`config.mk`:
```
export PLATFORM = asap7
export DESIGN_NAME = uart_tx_fifo_flat
export DESIGN_NICKNAME = d
export VERILOG_FILES = /design/src/rtl/uart_tx_fifo_if.sv /design/src/rtl/uart_tx_fifo.sv /design/src/flat_wrapper.sv
export SDC_FILE = /design/constraint.sdc
export NUM_CORES = 1
export LEC_CHECK = 0
export BUFFER_PORTS_ARGS = -buffer_cell BUFx2_ASAP7_75t_R
export CORE_UTILIZATION = 30
export CORNER = BC
export CTS_CLUSTER_DIAMETER = 10
export DETAILED_ROUTE_END_ITERATION = 16
export GPL_TIMING_DRIVEN = 0
export RECOVER_POWER = 50
export SYNTH_ARGS = -nofsm -noshare
export SYNTH_HDL_FRONTEND = slang
export SYNTH_SLANG_ARGS = --single-unit
```
`constraint.sdc`:
```
# times in ps, capacitances in fF
create_clock -name CLK -period 300 [get_ports CLK]
set_clock_uncertainty 20 [all_clocks]
set_input_delay 15 -clock CLK [delete_from_list [all_inputs] [get_ports CLK]]
set_output_delay 15 -clock CLK [all_outputs]
set_load 2 [all_outputs]
```
`src/rtl/uart_tx_fifo_if.sv`:
```
// uart_tx_fifo_if: byte valid/ready handshake feeding the UART transmit FIFO.
interface uart_tx_fifo_if;
  logic [7:0] DATA;
  logic       VALID;
  logic       READY;

  modport master (
    output DATA,
    output VALID,
    input  READY
  );

  modport slave (
    input  DATA,
    input  VALID,
    output READY
  );
endinterface

```
`src/rtl/uart_tx_fifo.sv`:
```
// uart_tx_fifo: buffered 8N1 UART transmitter, bytes queued in a small FIFO.
// Define UART_TX_PARITY_EN to append an even-parity bit (11-bit frame).
module uart_tx_fifo #(
  parameter int CLKS_PER_BIT = 400,
  parameter int FIFO_AW      = 2
) (
  input  logic             CLK,
  input  logic             RST,
  uart_tx_fifo_if.slave    bus_if,
  output logic             TX,
  output logic             BUSY,
  output logic [FIFO_AW:0] COUNT
);

  localparam int DEPTH = 1 << FIFO_AW;
  localparam int CW    = $clog2(CLKS_PER_BIT);
  localparam logic [CW-1:0] CNT_LAST =
    CW'(CLKS_PER_BIT - 1);

  typedef enum logic [2:0] {
    S_IDLE,
    S_START,
    S_DATA,
`ifdef UART_TX_PARITY_EN
    S_PARITY,
`endif
    S_STOP
  } state_e;

  logic [7:0]       mem_q [DEPTH];
  logic [FIFO_AW:0] wr_ptr_q, wr_ptr_d;
  logic [FIFO_AW:0] rd_ptr_q, rd_ptr_d;
  logic             ready_q;
  logic             tx_q, tx_d;
  logic             busy_q;
  state_e           state_q, state_d;
  logic [CW-1:0]    cnt_q, cnt_d;
  logic [2:0]       bit_q, bit_d;
  logic [7:0]       shift_q, shift_d;
  logic             push, pop;
  logic             empty, full_d, last;

  assign empty = (wr_ptr_q == rd_ptr_q);
  assign push  = bus_if.VALID && ready_q;
  assign last  = (cnt_q == CNT_LAST);

  assign wr_ptr_d = wr_ptr_q
    + {{FIFO_AW{1'b0}}, push};
  assign rd_ptr_d = rd_ptr_q
    + {{FIFO_AW{1'b0}}, pop};

  // READY is registered, so it is derived from next-state pointers
  assign full_d =
    (wr_ptr_d[FIFO_AW] != rd_ptr_d[FIFO_AW]) &&
    (wr_ptr_d[FIFO_AW-1:0] == rd_ptr_d[FIFO_AW-1:0]);

  always_comb begin
    state_d = state_q;
    cnt_d   = last ? '0 : cnt_q + CW'(1);
    bit_d   = bit_q;
    shift_d = shift_q;
    pop     = 1'b0;
    unique case (state_q)
      S_IDLE: begin
        cnt_d = '0;
        if (!empty) begin
          pop     = 1'b1;
          state_d = S_START;
        end
      end
      S_START: begin
        if (last) begin
          state_d = S_DATA;
          bit_d   = '0;
        end
      end
      S_DATA: begin
        if (last) begin
          bit_d = bit_q + 3'd1;
          if (bit_q == 3'd7) begin
`ifdef UART_TX_PARITY_EN
            state_d = S_PARITY;
`else
            state_d = S_STOP;
`endif
          end
        end
      end
`ifdef UART_TX_PARITY_EN
      S_PARITY: begin
        if (last) state_d = S_STOP;
      end
`endif
      S_STOP: begin
        if (last) begin
          if (!empty) begin
            pop     = 1'b1;
            state_d = S_START;
          end else begin
            state_d = S_IDLE;
          end
        end
      end
      default: state_d = S_IDLE;
    endcase
    if (pop) shift_d = mem_q[rd_ptr_q[FIFO_AW-1:0]];
  end

  always_comb begin
    tx_d = 1'b1;
    unique case (state_d)
      S_START:  tx_d = 1'b0;
      S_DATA:   tx_d = shift_d[bit_d];
`ifdef UART_TX_PARITY_EN
      S_PARITY: tx_d = ^shift_d;
`endif
      default:  tx_d = 1'b1;
    endcase
  end

  always_ff @(posedge CLK) begin
    if (RST) begin
      wr_ptr_q <= '0;
      rd_ptr_q <= '0;
      ready_q  <= 1'b0;
      tx_q     <= 1'b1;
      busy_q   <= 1'b0;
      state_q  <= S_IDLE;
      cnt_q    <= '0;
      bit_q    <= '0;
      shift_q  <= '0;
    end else begin
      wr_ptr_q <= wr_ptr_d;
      rd_ptr_q <= rd_ptr_d;
      ready_q  <= !full_d;
      tx_q     <= tx_d;
      busy_q   <= (state_d != S_IDLE);
      state_q  <= state_d;
      cnt_q    <= cnt_d;
      bit_q    <= bit_d;
      shift_q  <= shift_d;
    end
  end

  always_ff @(posedge CLK) begin
    if (push) mem_q[wr_ptr_q[FIFO_AW-1:0]] <= bus_if.DATA;
  end

  assign bus_if.READY = ready_q;
  assign TX           = tx_q;
  assign BUSY         = busy_q;
  assign COUNT        = wr_ptr_q - rd_ptr_q;

endmodule
```
`src/flat_wrapper.sv`:
```
// flat-port wrapper written by rule: the top's interface ports become plain ports
module uart_tx_fifo_flat 
#(
  parameter int CLKS_PER_BIT = 400,
  parameter int FIFO_AW      = 2
)
  (CLK, RST, TX, BUSY, COUNT, bus_if_DATA, bus_if_VALID, bus_if_READY);
  uart_tx_fifo_if bus_if_i ();
  input  logic CLK;
  input  logic RST;
  output logic TX;
  output logic BUSY;
  output logic [FIFO_AW:0] COUNT;
  input wire logic [$bits(bus_if_i.DATA)-1:0] bus_if_DATA;
  input wire logic [$bits(bus_if_i.VALID)-1:0] bus_if_VALID;
  output wire logic [$bits(bus_if_i.READY)-1:0] bus_if_READY;
  assign bus_if_i.DATA = bus_if_DATA;
  assign bus_if_i.VALID = bus_if_VALID;
  assign bus_if_READY = bus_if_i.READY;
  uart_tx_fifo #(.CLKS_PER_BIT(CLKS_PER_BIT), .FIFO_AW(FIFO_AW)) u_core (.CLK(CLK), .RST(RST), .bus_if(bus_if_i), .TX(TX), .BUSY(BUSY), .COUNT(COUNT));
endmodule
```
`asap7_excerpts/config.mk`:
```
# From asap7/config.mk (excerpt)
# A value set with ?= is a default, which the design's own settings replace.
export DONT_USE_CELLS          = *x1p*_ASAP7* *xp*_ASAP7*
export DONT_USE_CELLS          += SDF* ICG*
export MIN_ROUTING_LAYER       ?= M2
export MIN_CLK_ROUTING_LAYER   ?= M4
export MAX_ROUTING_LAYER       ?= M7
```
`asap7_excerpts/tech.lef`:
```
# From asap7/lef/asap7_tech_1x_201209.lef (excerpt)
LAYER M2
  TYPE ROUTING ;
  DIRECTION HORIZONTAL ;
  WIDTH 0.018 ;
  PITCH 0.045 0.036 ;
END M2
LAYER M3
  TYPE ROUTING ;
  DIRECTION VERTICAL ;
  PITCH 0.036 ;
  WIDTH 0.018 ;
END M3
LAYER M4
  TYPE ROUTING ;
  DIRECTION HORIZONTAL ;
  PITCH 0.048 ;
  WIDTH 0.024 ;
END M4
LAYER M5
  TYPE ROUTING ;
  DIRECTION VERTICAL ;
  PITCH 0.048 ;
  WIDTH 0.024 ;
END M5
LAYER M6
  TYPE ROUTING ;
  DIRECTION HORIZONTAL ;
  PITCH 0.064 ;
  WIDTH 0.032 ;
END M6
LAYER M7
  TYPE ROUTING ;
  DIRECTION VERTICAL ;
  PITCH 0.064 ;
  WIDTH 0.032 ;
  TYPE ROUTING ;
  DIRECTION VERTICAL ;
END M7
# From asap7/lef/asap7sc7p5t_28_R_1x_220121a.lef (excerpt)
SITE asap7sc7p5t
  CLASS CORE ;
  SIZE 0.054 BY 0.270 ;
END asap7sc7p5t
```
`asap7_excerpts/setRC.tcl`:
```
# From asap7/setRC.tcl (excerpt)
# Resistance in kohm and capacitance in fF, per um of wire. Final timing uses extracted values instead.
set_layer_rc -layer M2 -resistance 4.62311E-02 -capacitance 1.84542E-01
set_layer_rc -layer M3 -resistance 3.63251E-02 -capacitance 1.53955E-01
set_layer_rc -layer M4 -resistance 2.03083E-02 -capacitance 1.89434E-01
set_layer_rc -layer M5 -resistance 1.93005E-02 -capacitance 1.71593E-01
set_layer_rc -layer M6 -resistance 1.18619E-02 -capacitance 1.76146E-01
set_layer_rc -layer M7 -resistance 1.25311E-02 -capacitance 1.47030E-01
set_wire_rc -signal -resistance 3.23151E-02 -capacitance 1.73323E-01
set_wire_rc -clock -resistance 5.13971E-02 -capacitance 1.44549E-01
```
`asap7_excerpts/cells.lib`:
```
/* Parts of the Liberty data used for synthesis and timing (excerpt, values as in the source).
   Cells: for some kinds of gate, the type with the most total area after synthesis (run 1). It also
   covers part of the worst setup path after synthesis (run 1). Some of that path's arcs have their
   delay table, in full. Units and nominal conditions, the same in each file, are given once.
   Everything else is left out. */
/* asap7/lib/NLDM/asap7sc7p5t_OA_RVT_FF_nldm_211120.lib.gz */
library (asap7sc7p5t_OA_RVT_FF_nldm_211120) {
  delay_model : table_lookup;
  capacitive_load_unit (1,ff);
  leakage_power_unit : "1pW";
  time_unit : "1ps";
  voltage_unit : "1V";
  input_threshold_pct_fall : 50;
  input_threshold_pct_rise : 50;
  nom_temperature : 0;
  nom_voltage : 0.77;
  output_threshold_pct_fall : 50;
  output_threshold_pct_rise : 50;
  slew_lower_threshold_pct_fall : 10;
  slew_lower_threshold_pct_rise : 10;
  slew_upper_threshold_pct_fall : 90;
  slew_upper_threshold_pct_rise : 90;
  operating_conditions (PVT_0P77V_0C) {
    process : 1;
    temperature : 0;
    voltage : 0.77;
  }
  cell (OA21x2_ASAP7_75t_R) {
    area : 0.10206;
    leakage_power () {
      value : 118.393;
    }
    pin (Y) {
      direction : output;
      function : "(A1 * B) + (A2 * B)";
    }
    pin (A1) {
      direction : input;
      capacitance : 0.618357;
      rise_capacitance : 0.61012;
      fall_capacitance : 0.618357;
    }
    pin (A2) {
      direction : input;
      capacitance : 0.64849;
      rise_capacitance : 0.64849;
      fall_capacitance : 0.648421;
    }
    pin (B) {
      direction : input;
      capacitance : 0.636321;
      rise_capacitance : 0.636321;
      fall_capacitance : 0.629252;
    }
  }
}
/* asap7/lib/NLDM/asap7sc7p5t_SIMPLE_RVT_FF_nldm_211120.lib.gz */
library (asap7sc7p5t_SIMPLE_RVT_FF_nldm_250407) {
  lu_table_template (delay_template_7x7) {
    variable_1 : input_net_transition;
    variable_2 : total_output_net_capacitance;
  }
  cell (AND3x1_ASAP7_75t_R) {
    area : 0.08748;
    cell_leakage_power : 64.4823;
    leakage_power () {
      value : 64.4823;
    }
    pin (Y) {
      direction : output;
      function : "(A * B * C)";
    }
    pin (A) {
      direction : input;
      capacitance : 0.653322;
      rise_capacitance : 0.652422;
      fall_capacitance : 0.653322;
    }
    pin (B) {
      direction : input;
      capacitance : 0.612447;
      rise_capacitance : 0.612447;
      fall_capacitance : 0.601276;
    }
    pin (C) {
      direction : input;
      capacitance : 0.645417;
      rise_capacitance : 0.645417;
      fall_capacitance : 0.633478;
    }
  }
  cell (NAND2x1_ASAP7_75t_R) {
    area : 0.08748;
    cell_leakage_power : 73.0228;
    leakage_power () {
      value : 73.0228;
    }
    pin (Y) {
      direction : output;
      function : "(!A) + (!B)";
      timing () {
        related_pin : "A";
        timing_sense : negative_unate;
        timing_type : combinational;
        cell_rise (delay_template_7x7) {
          index_1 ("5, 10, 20, 40, 80, 160, 320");
          index_2 ("0.72, 1.44, 2.88, 5.76, 11.52, 23.04, 46.08");
          values ( \
            "7.75494, 9.7572, 13.6493, 21.2951, 36.4812, 66.7706, 127.311", \
            "9.39398, 11.4082, 15.3268, 23.0008, 38.2052, 68.507, 129.047", \
            "12.2943, 14.6909, 18.764, 26.4519, 41.6977, 72.0438, 132.584", \
            "16.4925, 19.5726, 24.8797, 33.49, 48.736, 79.0879, 139.679", \
            "22.6271, 26.6672, 33.6571, 44.9163, 62.784, 93.2773, 153.858", \
            "31.9254, 37.2873, 46.4897, 61.2265, 84.8613, 121.191, 182.38", \
            "47.13, 54.009, 65.6682, 85.2453, 116.418, 164.373, 238.201" \
          );
        }
      }
    }
    pin (A) {
      direction : input;
      capacitance : 1.07898;
      rise_capacitance : 1.07898;
      fall_capacitance : 1.04531;
    }
    pin (B) {
      direction : input;
      capacitance : 1.08055;
      rise_capacitance : 1.07894;
      fall_capacitance : 1.08055;
    }
  }
  cell (OR4x1_ASAP7_75t_R) {
    area : 0.10206;
    pin (Y) {
      direction : output;
      function : "(A) + (B) + (C) + (D)";
      timing () {
        related_pin : "D";
        timing_sense : positive_unate;
        timing_type : combinational;
        cell_fall (delay_template_7x7) {
          index_1 ("5, 10, 20, 40, 80, 160, 320");
          index_2 ("0.72, 1.44, 2.88, 5.76, 11.52, 23.04, 46.08");
          values ( \
            "25.4774, 28.3551, 33.0621, 40.9857, 55.1036, 82.0395, 135.341", \
            "26.2724, 29.148, 33.85, 41.7729, 55.8902, 82.8226, 136.125", \
            "27.7786, 30.6621, 35.3639, 43.2724, 57.4055, 84.3501, 137.654", \
            "30.1552, 33.0999, 37.8695, 45.8455, 59.9948, 86.9274, 140.229", \
            "33.5614, 36.5843, 41.473, 49.6212, 63.9987, 91.0379, 144.367", \
            "39.403, 42.5948, 47.7187, 56.1561, 70.6351, 97.8213, 151.307", \
            "50.4451, 53.9127, 59.4377, 68.282, 83.3181, 110.779, 164.325" \
          );
        }
      }
    }
    pin (A) {
      direction : input;
      capacitance : 0.65693;
      rise_capacitance : 0.65693;
      fall_capacitance : 0.65538;
    }
    pin (B) {
      direction : input;
      capacitance : 0.613645;
      rise_capacitance : 0.602144;
      fall_capacitance : 0.613645;
    }
    pin (C) {
      direction : input;
      capacitance : 0.612334;
      rise_capacitance : 0.599666;
      fall_capacitance : 0.612334;
    }
    pin (D) {
      direction : input;
      capacitance : 0.630443;
      rise_capacitance : 0.61667;
      fall_capacitance : 0.630443;
    }
  }
}
/* asap7/lib/NLDM/asap7sc7p5t_SEQ_RVT_FF_nldm_220123.lib */
library (asap7sc7p5t_SEQ_RVT_FF_nldm_220123) {
  cell (DFFHQNx1_ASAP7_75t_R) {
    area : 0.2916;
    leakage_power () {
      value : 150.698;
    }
    pin (QN) {
      direction : output;
      function : "IQN";
    }
    pin (CLK) {
      direction : input;
      capacitance : 0.52201;
      rise_capacitance : 0.517449;
      fall_capacitance : 0.52201;
    }
    pin (D) {
      direction : input;
      capacitance : 0.62135;
      rise_capacitance : 0.62135;
      fall_capacitance : 0.619256;
    }
    ff (IQN,IQNN) {
      clocked_on : "CLK";
      next_state : "!D";
    }
  }
}
```
# Word-level counts from Yosys, hierarchy flattened
# Memories as Yosys holds them, arrays and structs flattened. A register that Yosys moved wholly into a read port is not among the register bits.
# Index checks and enable logic that the tools add are counted.
[word_totals] out_inout_bits=6 ram_bits=32 regBits=32 inputBits=11 memories=1
[mem_list] name="u_core.mem_q" depth=4 width=8 rd=1 rd_ports_with_merged_regs=1 write_ports=1 line_no="uart_tx_fifo.sv:30" text="logic [7:0] mem_q [DEPTH];"
[classes] n_addsub=5 n_lt_le_gt_ge=1 n_reduce_logical=6 n_eq_ne=10 muxes=20
[ops] op="$mux 3" count=7
[ops] op="$pmux 3 s4" count=1
[ops] op="$add 9x1->9 const B" count=1
[ops] op="$eq 3x2->1 const B" count=3
[ops] op="$eq 9x9->1 const B" count=1
[ops] op="$mux 8" count=1
[ops] op="$add 3x1->3" count=2
[ops] op="$eq 3x1->1 const B" count=2
[ops] op="$mux 1" count=6
[ops] op="$pmux 3 s2" count=1
[ops] op="$lt 3x4->1 const B" count=1
[ops] op="$pmux 1 s2" count=2
[ops] op="$add 3x1->3 const B" count=1
[ops] op="$bmux 1 s3" count=1
[ops] op="$eq 3x3->1" count=1
[ops] op="$eq 3x3->1 const B" count=1
[ops] op="$logic_not 3->1" count=1
[ops] op="$reduce_bool 3->1" count=1
[ops] op="$reduce_or 3->1" count=1
[ops] op="$sub 3x3->3" count=1
[ops] op="$eq 2x2->1" count=1
[ops] op="$logic_and 1x1->1" count=2
[ops] op="$mux 2" count=1
[ops] op="$logic_not 1->1" count=1
[ops] op="$ne 1x1->1" count=1

# Depth between registers and ports, before layout
# Gate-level depths: netlist (run 1).
[depth] depth_word=8 ltp_mapped=11

# Least setup slack after synthesis (run 1)
# Ideal clock, no wire load.
[synth_path] path_type="register to register" start="reg u_core.cnt_q[0]" end="reg u_core.tx_q (netlist: u_core.TX)" path_stages_with_launch=11 t_arrival_ps=245.5 period_less_slack_ps=280.7 path_buffers=3 setup_slack_ps=19.3 required_ps=264.7 path_cell_list="DFFHQNx1 OR4x1 BUFx6f OR4x1 AO21x2 BUFx6f BUFx6f AO22x1 OA22x2 NAND2x1 AO221x2"
[synth_between] elab_chain_cells=7 elab_cells_between_ends=16 cone_classes="3 x eq/ne; 13 x mux"
[synth_rtl] item="start: declaration" line_no="uart_tx_fifo.sv:37" text="logic [CW-1:0] cnt_q, cnt_d;"
[synth_rtl] item="start signal: assignment" line_no="uart_tx_fifo.sv:139" text="cnt_q <= cnt_d;"
[synth_rtl] item="$eq 9x9->1 *" line_no="uart_tx_fifo.sv:45" text="assign last = (cnt_q == CNT_LAST);"
[synth_rtl] item="$mux 1" line_no="uart_tx_fifo.sv:95" text="if (last) begin"
[synth_rtl] item="$pmux 1 s2" line_no="uart_tx_fifo.sv:63" text="unique case (state_q)"
[synth_rtl] item="$mux 8" line_no="uart_tx_fifo.sv:106" text="if (pop) shift_d = mem_q[rd_ptr_q[FIFO_AW-1:0]];"
[synth_rtl] item="$bmux 1 s3" line_no="uart_tx_fifo.sv:113" text="S_DATA: tx_d = shift_d[bit_d];"
[synth_rtl] item="$mux 1 (implied by the code)" line_no="uart_tx_fifo.sv:113"
[synth_rtl] item="$pmux 1 s2 *" line_no="uart_tx_fifo.sv:111" text="unique case (state_d)"
[synth_rtl] item="end signal: assignment" line_no="uart_tx_fifo.sv:136" text="tx_q <= tx_d;"
[synth_rtl] item="end: declaration" line_no="uart_tx_fifo.sv:34" text="logic tx_q, tx_d;"
# Mark *: on every way between the ends. The rest lies on a longest branch, timed or not. The select of a mux whose other input is x is not followed.
# A chain may end at the register's enable or synchronous reset.

# Worst setup path after layout (run 1)
# Ends and elaborated chain as after synthesis.

# Cells and area after synthesis (run 1), for the excerpt's cell types
[synth_cell_usage] cell="DFFHQNx1" count=63 area_um2=18.371
[synth_cell_usage] cell="NAND2x1" count=54 area_um2=4.724
[synth_cell_usage] cell="OA21x2" count=33 area_um2=3.368
[synth_cell_usage] cell="AND3x1" count=19 area_um2=1.662
[synth_cell_usage] cell="OR4x1" count=2 area_um2=0.204
[synth_cell_usage] cell="other types (38)" count=183 area_um2=18.925
[synth_cell_usage] cell="total" count=354 area_um2=47.254

# Worst setup path after synthesis (run 1), arc by arc
# Ideal clock, no wire load.
[synth_path_start] path_type="register to register" launch_clk_at_ps=0.0
[synth_path_arcs] cell="DFFHQNx1" arc="CLK->QN" edges="rise->fall" in_slew_ps=0.0 load_fF=4.18 cell_delay_ps=44.0 t_out_ps=44.0
[synth_path_arcs] cell="OR4x1" arc="A->Y" edges="fall->fall" in_slew_ps=30.8 load_fF=1.33 cell_delay_ps=30.6 t_out_ps=74.6
[synth_path_arcs] cell="BUFx6f" arc="A->Y" edges="fall->fall" in_slew_ps=13.4 load_fF=9.02 cell_delay_ps=17.6 t_out_ps=92.2
[synth_path_arcs] cell="OR4x1" arc="D->Y" edges="fall->fall" in_slew_ps=11.2 load_fF=1.72 cell_delay_ps=30.2 t_out_ps=122.4
[synth_path_arcs] cell="AO21x2" arc="A2->Y" edges="fall->fall" in_slew_ps=15.4 load_fF=1.33 cell_delay_ps=19.5 t_out_ps=142.0
[synth_path_arcs] cell="BUFx6f" arc="A->Y" edges="fall->fall" in_slew_ps=8.2 load_fF=6.73 cell_delay_ps=14.8 t_out_ps=156.8
[synth_path_arcs] cell="BUFx6f" arc="A->Y" edges="fall->fall" in_slew_ps=9.1 load_fF=7.73 cell_delay_ps=15.6 t_out_ps=172.5
[synth_path_arcs] cell="AO22x1" arc="A2->Y" edges="fall->fall" in_slew_ps=10.0 load_fF=1.67 cell_delay_ps=21.7 t_out_ps=194.2
[synth_path_arcs] cell="OA22x2" arc="B1->Y" edges="fall->fall" in_slew_ps=12.7 load_fF=1.05 cell_delay_ps=20.0 t_out_ps=214.2
[synth_path_arcs] cell="NAND2x1" arc="A->Y" edges="fall->rise" in_slew_ps=7.7 load_fF=0.52 cell_delay_ps=8.1 t_out_ps=222.3
[synth_path_arcs] cell="AO221x2" arc="A1->Y" edges="rise->rise" in_slew_ps=8.7 load_fF=0.62 cell_delay_ps=23.2 t_out_ps=245.5
[synth_capture] t_arrival_ps=245.5 required_ps=264.7 setup_slack_ps=19.3

==> results of run 1 <==
[repair_timing]
item | in CTS | in global routing
endpoints found under the setup margin | 0 | 1
hold buffers | 39 | 4
hold endpoints to repair | 54 | 6
resized for setup | 0 | 1
[area by class of cell]
cell class	instances	area, µm²	area share (%)
Timing Repair Buffer	59	4.30	7.66
Sequential cell	63	18.4	32.8
Inverter	31	1.36	2.42
Multi-Input combinational cell	237	25.4	45.2
Clock inverter	1	0.0729	0.130
Tap cell	92	2.68	4.78
Clock buffer	14	1.90	3.38
Buffer	23	2.04	3.64
[layer usage]
metal	up-vias	part of all wire (%)	track usage, %
M1	1325	-	-
M2	1708	41	10.3
M3	79	51	10.4
M4	25	5.1	2.22
M5	0	2.1	1.47
M6	0	0	0
M7	-	0	0
[cells by family after synthesis]
group	share of synthesized area (%)
AO/OA/AOI/OAI	22.1
XOR/XNOR	5.46
buffers and inverters	7.28
adder cells (fa/ha/maj)	0.432
flip-flops	38.9
AND/OR/NAND/NOR	25.9
[state kept, by name, summed over array words and instances (netlist names)]
name                 cells
u_core.bus_if.READY      1
u_core.wr_ptr_q          3
u_core.mem_q            32
u_core.rd_ptr_q          3
u_core.TX                1
u_core.cnt_q             9
u_core.BUSY              1
u_core.state_q           2
u_core.shift_q           8
u_core.bit_q             3
[path summary, 6_finish.rpt]
kind	from	endpoint	slack, ps	cells past startpoint
setup / recovery	u_core.cnt_q[0]	u_core.TX	6	10
hold / removal	bus_if_DATA[2]	u_core.mem_q[1][2]	2	5
setup reg to reg	u_core.cnt_q[0]	u_core.TX	6	10
hold reg to reg	u_core.shift_q[2]	u_core.shift_q[2]	25	2
[worst reg2reg max path, delay by kind of cell (launching register included)]
family | cells | stage delay, ps
AND/OR/NAND/NOR | 3 | 73
AO/OA/AOI/OAI | 4 | 90
flip-flops | 1 | 51
buffers and inverters | 3 | 52
[power breakdown]
group	internal [mW]	switching, mW	total (mW)
Sequential	0.529	0.0720	0.601
Combinational	0.378	0.294	0.672
Clock	0.160	0.116	0.275
Total	1.07	0.482	1.55
[placed cells by master, fill, tap and decap left out, types with 9 or more instances in the layout]
cell type / n
BUFx2: 75
DFFHQNx1: 62
AO21x1: 14
INVx1: 31
OR2x2: 9
BUFx4: 10
OA211x2: 13
XNOR2x2: 10
AND3x1: 19
NAND2x1: 54
OA21x2: 33
NOR2x1: 16
[metrics by stage]
stage	instances	util, %	cell area (µm²)	setup slack (ps)
5_1_grt	520	36.2	56.1	1.40
3_3_place_gp	462	33.0	51.1	6.93
6_report	520	36.2	56.1	5.89
4_1_cts	516	36.1	55.9	6.94
2_1_floorplan	354	-	47.3	19.3
3_5_place_dp	462	33.0	51.1	4.26
==> flow_summary_export.csv, run 1 <==
group,metric,value,unit
outcome,status,"finished clean",
detailed_routing,wl_per_cell,1.58,µm
clocking,cts_root_buffer,"BUFx4",
detailed_routing,route.detailed.drc,0,
timing,rsz0062_at_grt,"false",
die,start_util,30.5,%
die,dieArea,212,µm²
layout,drive_gt1_share,45.8,%
worst_setup_path,critPathSlowestCell,"DFFHQNx2",
placed_design,hpwlAfterDp,590,µm
clocking,cts_tree,"built",
grt,grt_start_max_net_pins,11,
die,core_area,155,µm²
clocking,clkTransAtPathRegs,16,ps
layout,area_delta_synth_final,18.8,%
timing,finalSetupViolations,0,
worst_setup_path,crit_type,"reg -> reg",
timing,hold_viol_final,0,
die,ios,17,
worst_setup_path,worstPathRequired,318,ps
grt,track_usage,5.03,%
worst_setup_path,max_stage_delay,51,ps
placed_design,gp_congestion,0.524,
die,dieHeight,14.6,µm
hold_path,worstHoldPathType,"in -> reg",
layout,diodes,0,
clocking,cts_buffer_depth,2,
timing,slew_headroom,72.2,%
grt,grt_pass1_wl,1370,µm
worst_setup_path,timing.critical_path.mode_cell,"BUFx6f",
detailed_routing,dr_wl_m3,421,µm
detailed_routing,m2_length,341,µm
worst_setup_path,crit_buf_inv,3,
synthesis,yosys-top-cells-count,"DFFHQNx1 (63), NAND2x1 (54), OA21x2 (33)",
power_and_ir_drop,p_leak,35.2,nW
timing,hold_slack,2.31,ps
timing,fin_tns_setup,0,ps
die,die_x,14.6,µm
power_and_ir_drop,vdd_drop_max,0.00516,V
detailed_routing,routed_wirelength,822,µm
detailed_routing,dr_total_vias,3137,
worst_setup_path,critPathMaxFanout,10,
worst_setup_path,crit_family,"compound AO/OA/AOI/OAI gates",
synthesis,yosys_warnings,1,
worst_setup_path,endpoint_kind,"flip-flop",
power_and_ir_drop,p_per_area,27600,nW/µm²
synthesis,yosysTopAreaCell,"DFFHQNx1",
synthesis,synth_top_cell_area_share,38.9,%
clocking,clkSinkCount,63,
clocking,clock_latency,47,ps
synthesis,syn_avg_cell_area,0.133,µm²
timing,worstMarginPinSlew,89.0,ps
worst_setup_path,crit_chain,"OR4x1 -> BUFx6f -> OR4x1 -> AO21x2 -> BUFx6f -> BUFx6f -> AO22x1 -> OA22x2 -> NAND2x1 -> AO221x2",
grt,grt_pass1_vias,3040,
synthesis,synth.most_common_cell,"DFFHQNx1",
layout,final_nets,436,
detailed_routing,viasPerCell,6.03,
synthesis,async_flop_share,0,%
run,cap_violations,0,
synthesis,synth_seq_cells,63,
synthesis,netlist-cell-type-count,43,
worst_setup_path,worst_setup_path_start_kind,"flip-flop",
layout,fill_cells,729,
placed_design,io_buffers,16,
timing,fmax,3400,MHz
detailed_routing,route.antenna.remaining_nets,0,
clocking,post-cts-setup-buffers,0,
synthesis,synth_area_leaders,"DFFHQNx1 (39%), NAND2x1 (10%), OA21x2 (7.1%)",
clocking,cts_made_buffers,9,
power_and_ir_drop,total_power,1.55,mW
synthesis,syn_nets,366,
detailed_routing,drt_iter0_drc,46,
detailed_routing,dr.pass1.iters,3,
timing,finalCritPeriodShare,98.0,%
timing,period_needed,294,ps
synthesis,ys_seq_area_share,38.9,%
worst_setup_path,arrival,312,ps
timing,slew_violations,0,
grt,grt_overflow,0,
clocking,htreeDepth,3,
die,num_rows,46,
synthesis,synthFlopType,"DFFHQNx1",
synthesis,synth_area,47.3,µm²
synthesis,netlist_instances,354,
detailed_routing,dr_wl_m4,42,µm
No activity file was read; power rests on OpenSTA's default activity.
==> run 2, diff against run 1 <==
Settings changed: CORE_MARGIN set to 1, CTS_BUF_LIST set to BUFx4_ASAP7_75t_R.
==> run 2 against run 1 <==
Compared with the run above: worst hold slack gained 0.37 ps; clock power shrank 26%; sequential power about the same; global-route usage about the same; wire length decreased by 0.36%; critical endpoint unchanged.
==> flow_summary_export.csv, run 2 (synthesized netlist as in run 1, its figures left out) <==
group,metric,value,unit
timing,finalCritPeriodShare,98.1,%
placed_design,placed_area,51.1,µm²
layout,stdcell_area,55.6,µm²
worst_setup_path,crit_type,"reg -> reg",
worst_setup_path,arrival,312,ps
power_and_ir_drop,intPower,0.994,mW
worst_setup_path,crit_chain,"OR4x1 -> BUFx6f -> OR4x1 -> AO21x2 -> BUFx6f -> BUFx6f -> AO22x1 -> OA22x2 -> NAND2x1 -> AO221x2",
detailed_routing,dr_wl_m4,43,µm
clocking,clkTransAtPathRegs,16,ps
grt,grt_overflow,0,
layout,largest_reg_flops,32,
detailed_routing,route.detailed.drc,0,
die,core_area,155,µm²
detailed_routing,wl_per_cell,1.57,µm
grt,grt-busiest-layer,"M3",
hold_path,hold_start,"bus_if_DATA[2]",
die,ios,17,
detailed_routing,routed_wirelength,819,µm
timing,finalSetupViolations,0,
power_and_ir_drop,clkPwrFrac,13.7,%
placed_design,hpwlAfterDp,590,µm
placed_design,post-place-ws,4.26,ps
timing,slew_violations,0,
clocking,cts_buffer_depth,2,
layout,area_delta_synth_final,17.6,%
clocking,clkSinkCount,63,
die,start_util,30.5,%
layout,utilization,35.9,%
layout,final_common_cell,"BUFx2",
placed_design,io_buffers,16,
power_and_ir_drop,p_switching,0.482,mW
die,num_rows,46,
placed_design,gp_congestion,0.524,
grt,grtUsagem2,10.4,%
power_and_ir_drop,comb_power_share,45.5,%
worst_setup_path,critPathMaxFanout,10,
grt,grt_start_max_net_pins,11,
power_and_ir_drop,p_leak,34.5,nW
worst_setup_path,critPathSlowestCell,"DFFHQNx2",
detailed_routing,dr_total_vias,3124,
layout,diodes,0,
worst_setup_path,max_stage_delay,52,ps
grt,track_usage,5.05,%
timing,period_needed,294,ps
timing,fmax,3400,MHz
clocking,htreeDepth,3,
power_and_ir_drop,p_per_area,26600,nW/µm²
detailed_routing,dr_wl_m3,424,µm
timing,slew_headroom,72.1,%
grt,use_m3,10.4,%
die,die_x,14.6,µm
clocking,clock_latency,47,ps
grt,grt_pass1_wl,1370,µm
detailed_routing,route.antenna.remaining_nets,0,
timing,fin_tns_setup,0,ps
die,dieHeight,14.6,µm
clocking,cts_root_buffer,"BUFx4",
hold_path,worstHoldPathType,"in -> reg",
layout,final_nets,437,
layout,layout_common_cells,"BUFx2 (75), DFFHQNx1 (62), NAND2x1 (54), OA21x2 (33), INVx1 (31)",
power_and_ir_drop,total_power,1.48,mW
layout,drive_gt1_share,45.9,%
timing,worstMarginPinSlew,89.4,ps
hold_path,min_path_cells,5,
worst_setup_path,endpoint_kind,"flip-flop",
worst_setup_path,regToRegSetupSlack,6,ps
power_and_ir_drop,share_seq_of_total_power,40.8,%
worst_setup_path,worst_setup_path_start_kind,"flip-flop",
grt,grt_pass1_vias,3029,
detailed_routing,m2_length,334,µm
detailed_routing,viasPerCell,6.00,
worst_setup_path,timing.critical_path.mode_cell,"BUFx6f",
clocking,post-cts-setup-buffers,0,
clocking,cts_tree,"built",
clocking,cts_made_buffers,9,
detailed_routing,dr.pass1.iters,3,
detailed_routing,drt_iter0_drc,37,
timing,hold_viol_final,0,
grt,grtUsagem4,2.37,%
worst_setup_path,worstPathRequired,318,ps
worst_setup_path,rr_endpoint,"u_core.TX",
power_and_ir_drop,switching_share,32.6,%
timing,fin_ws,5.61,ps
run,cap_violations,0,
worst_setup_path,r2r_cells,10,
hold_path,hold_end,"u_core.mem_q[3][2]",
worst_setup_path,r2r-start,"u_core.cnt_q[0]",
timing,rsz0062_at_grt,"false",
die,dieArea,212,µm²
worst_setup_path,worstSetupStartpoint,"u_core.cnt_q[0]",
outcome,status,"finished clean",
power_and_ir_drop,vdd_drop_max,0.00427,V
run 2: changes by cell type in the layout (fill, tap and decap cells not counted), sizes merged:
cell  change
BUF       -3
INV       +4
run 2: per-stage QoR:
step / cells / hold slack [ps]
after global placement: 462 / 16.2
after global routing: 521 / 0.382
after detailed placement: 462 / 16.4
after floorplan: 354 / 0.572
after CTS: 518 / 0.201
final: 521 / 2.67
run 2: how the worst max path moves through the flow:
stage	endpoint	cells after the start
2_1_floorplan	u_core.TX	10
3_3_place_gp	u_core.TX	9
3_5_place_dp	u_core.TX	9
4_1_cts	u_core.TX	10
5_1_grt	u_core.TX	9
6_report	u_core.TX	10
run 2: cell type report:
type,instances,area [µm²]
clock inverter,5,0.335
tap,92,2.68
multi-input combinational,237,25.4
clock buffer,10,1.02
sequential,63,18.4
inverter,31,1.36
timing repair buffer,60,4.37
buffer,23,2.04
fill,730,99.3
run 2: repair_timing:
action,4_1_cts,5_1_grt
hold buffers,41,3
setup endpoints to repair,0,1
gates resized for setup,0,1
hold endpoints to repair,54,6
run 2: power groups by stage:
stage / clock [mW] / sequential (mW) / combinational [mW]
after global placement: 0 / 0.613 / 0.638
final: 0.203 / 0.601 / 0.672
after global routing: 0.217 / 0.607 / 0.706
after CTS: 0.206 / 0.602 / 0.675
after floorplan: 0 / 0.608 / 0.574
after detailed placement: 0 / 0.614 / 0.642
run 2: metal layers:
metal  up-vias  part of all wire (%)
M7           -                     0
M6           0                     0
M5           0                   2.0
M4          23                   5.3
M3          80                    52
M2        1694                    41
M1        1327                     -
run 2: critical path, delay by kind of cell, from the launching register on:
family | cells | cell delay [ps]
buffers and inverters | 3 | 50
flip-flops | 1 | 52
AND/OR/NAND/NOR | 3 | 71
AO/OA/AOI/OAI | 4 | 89
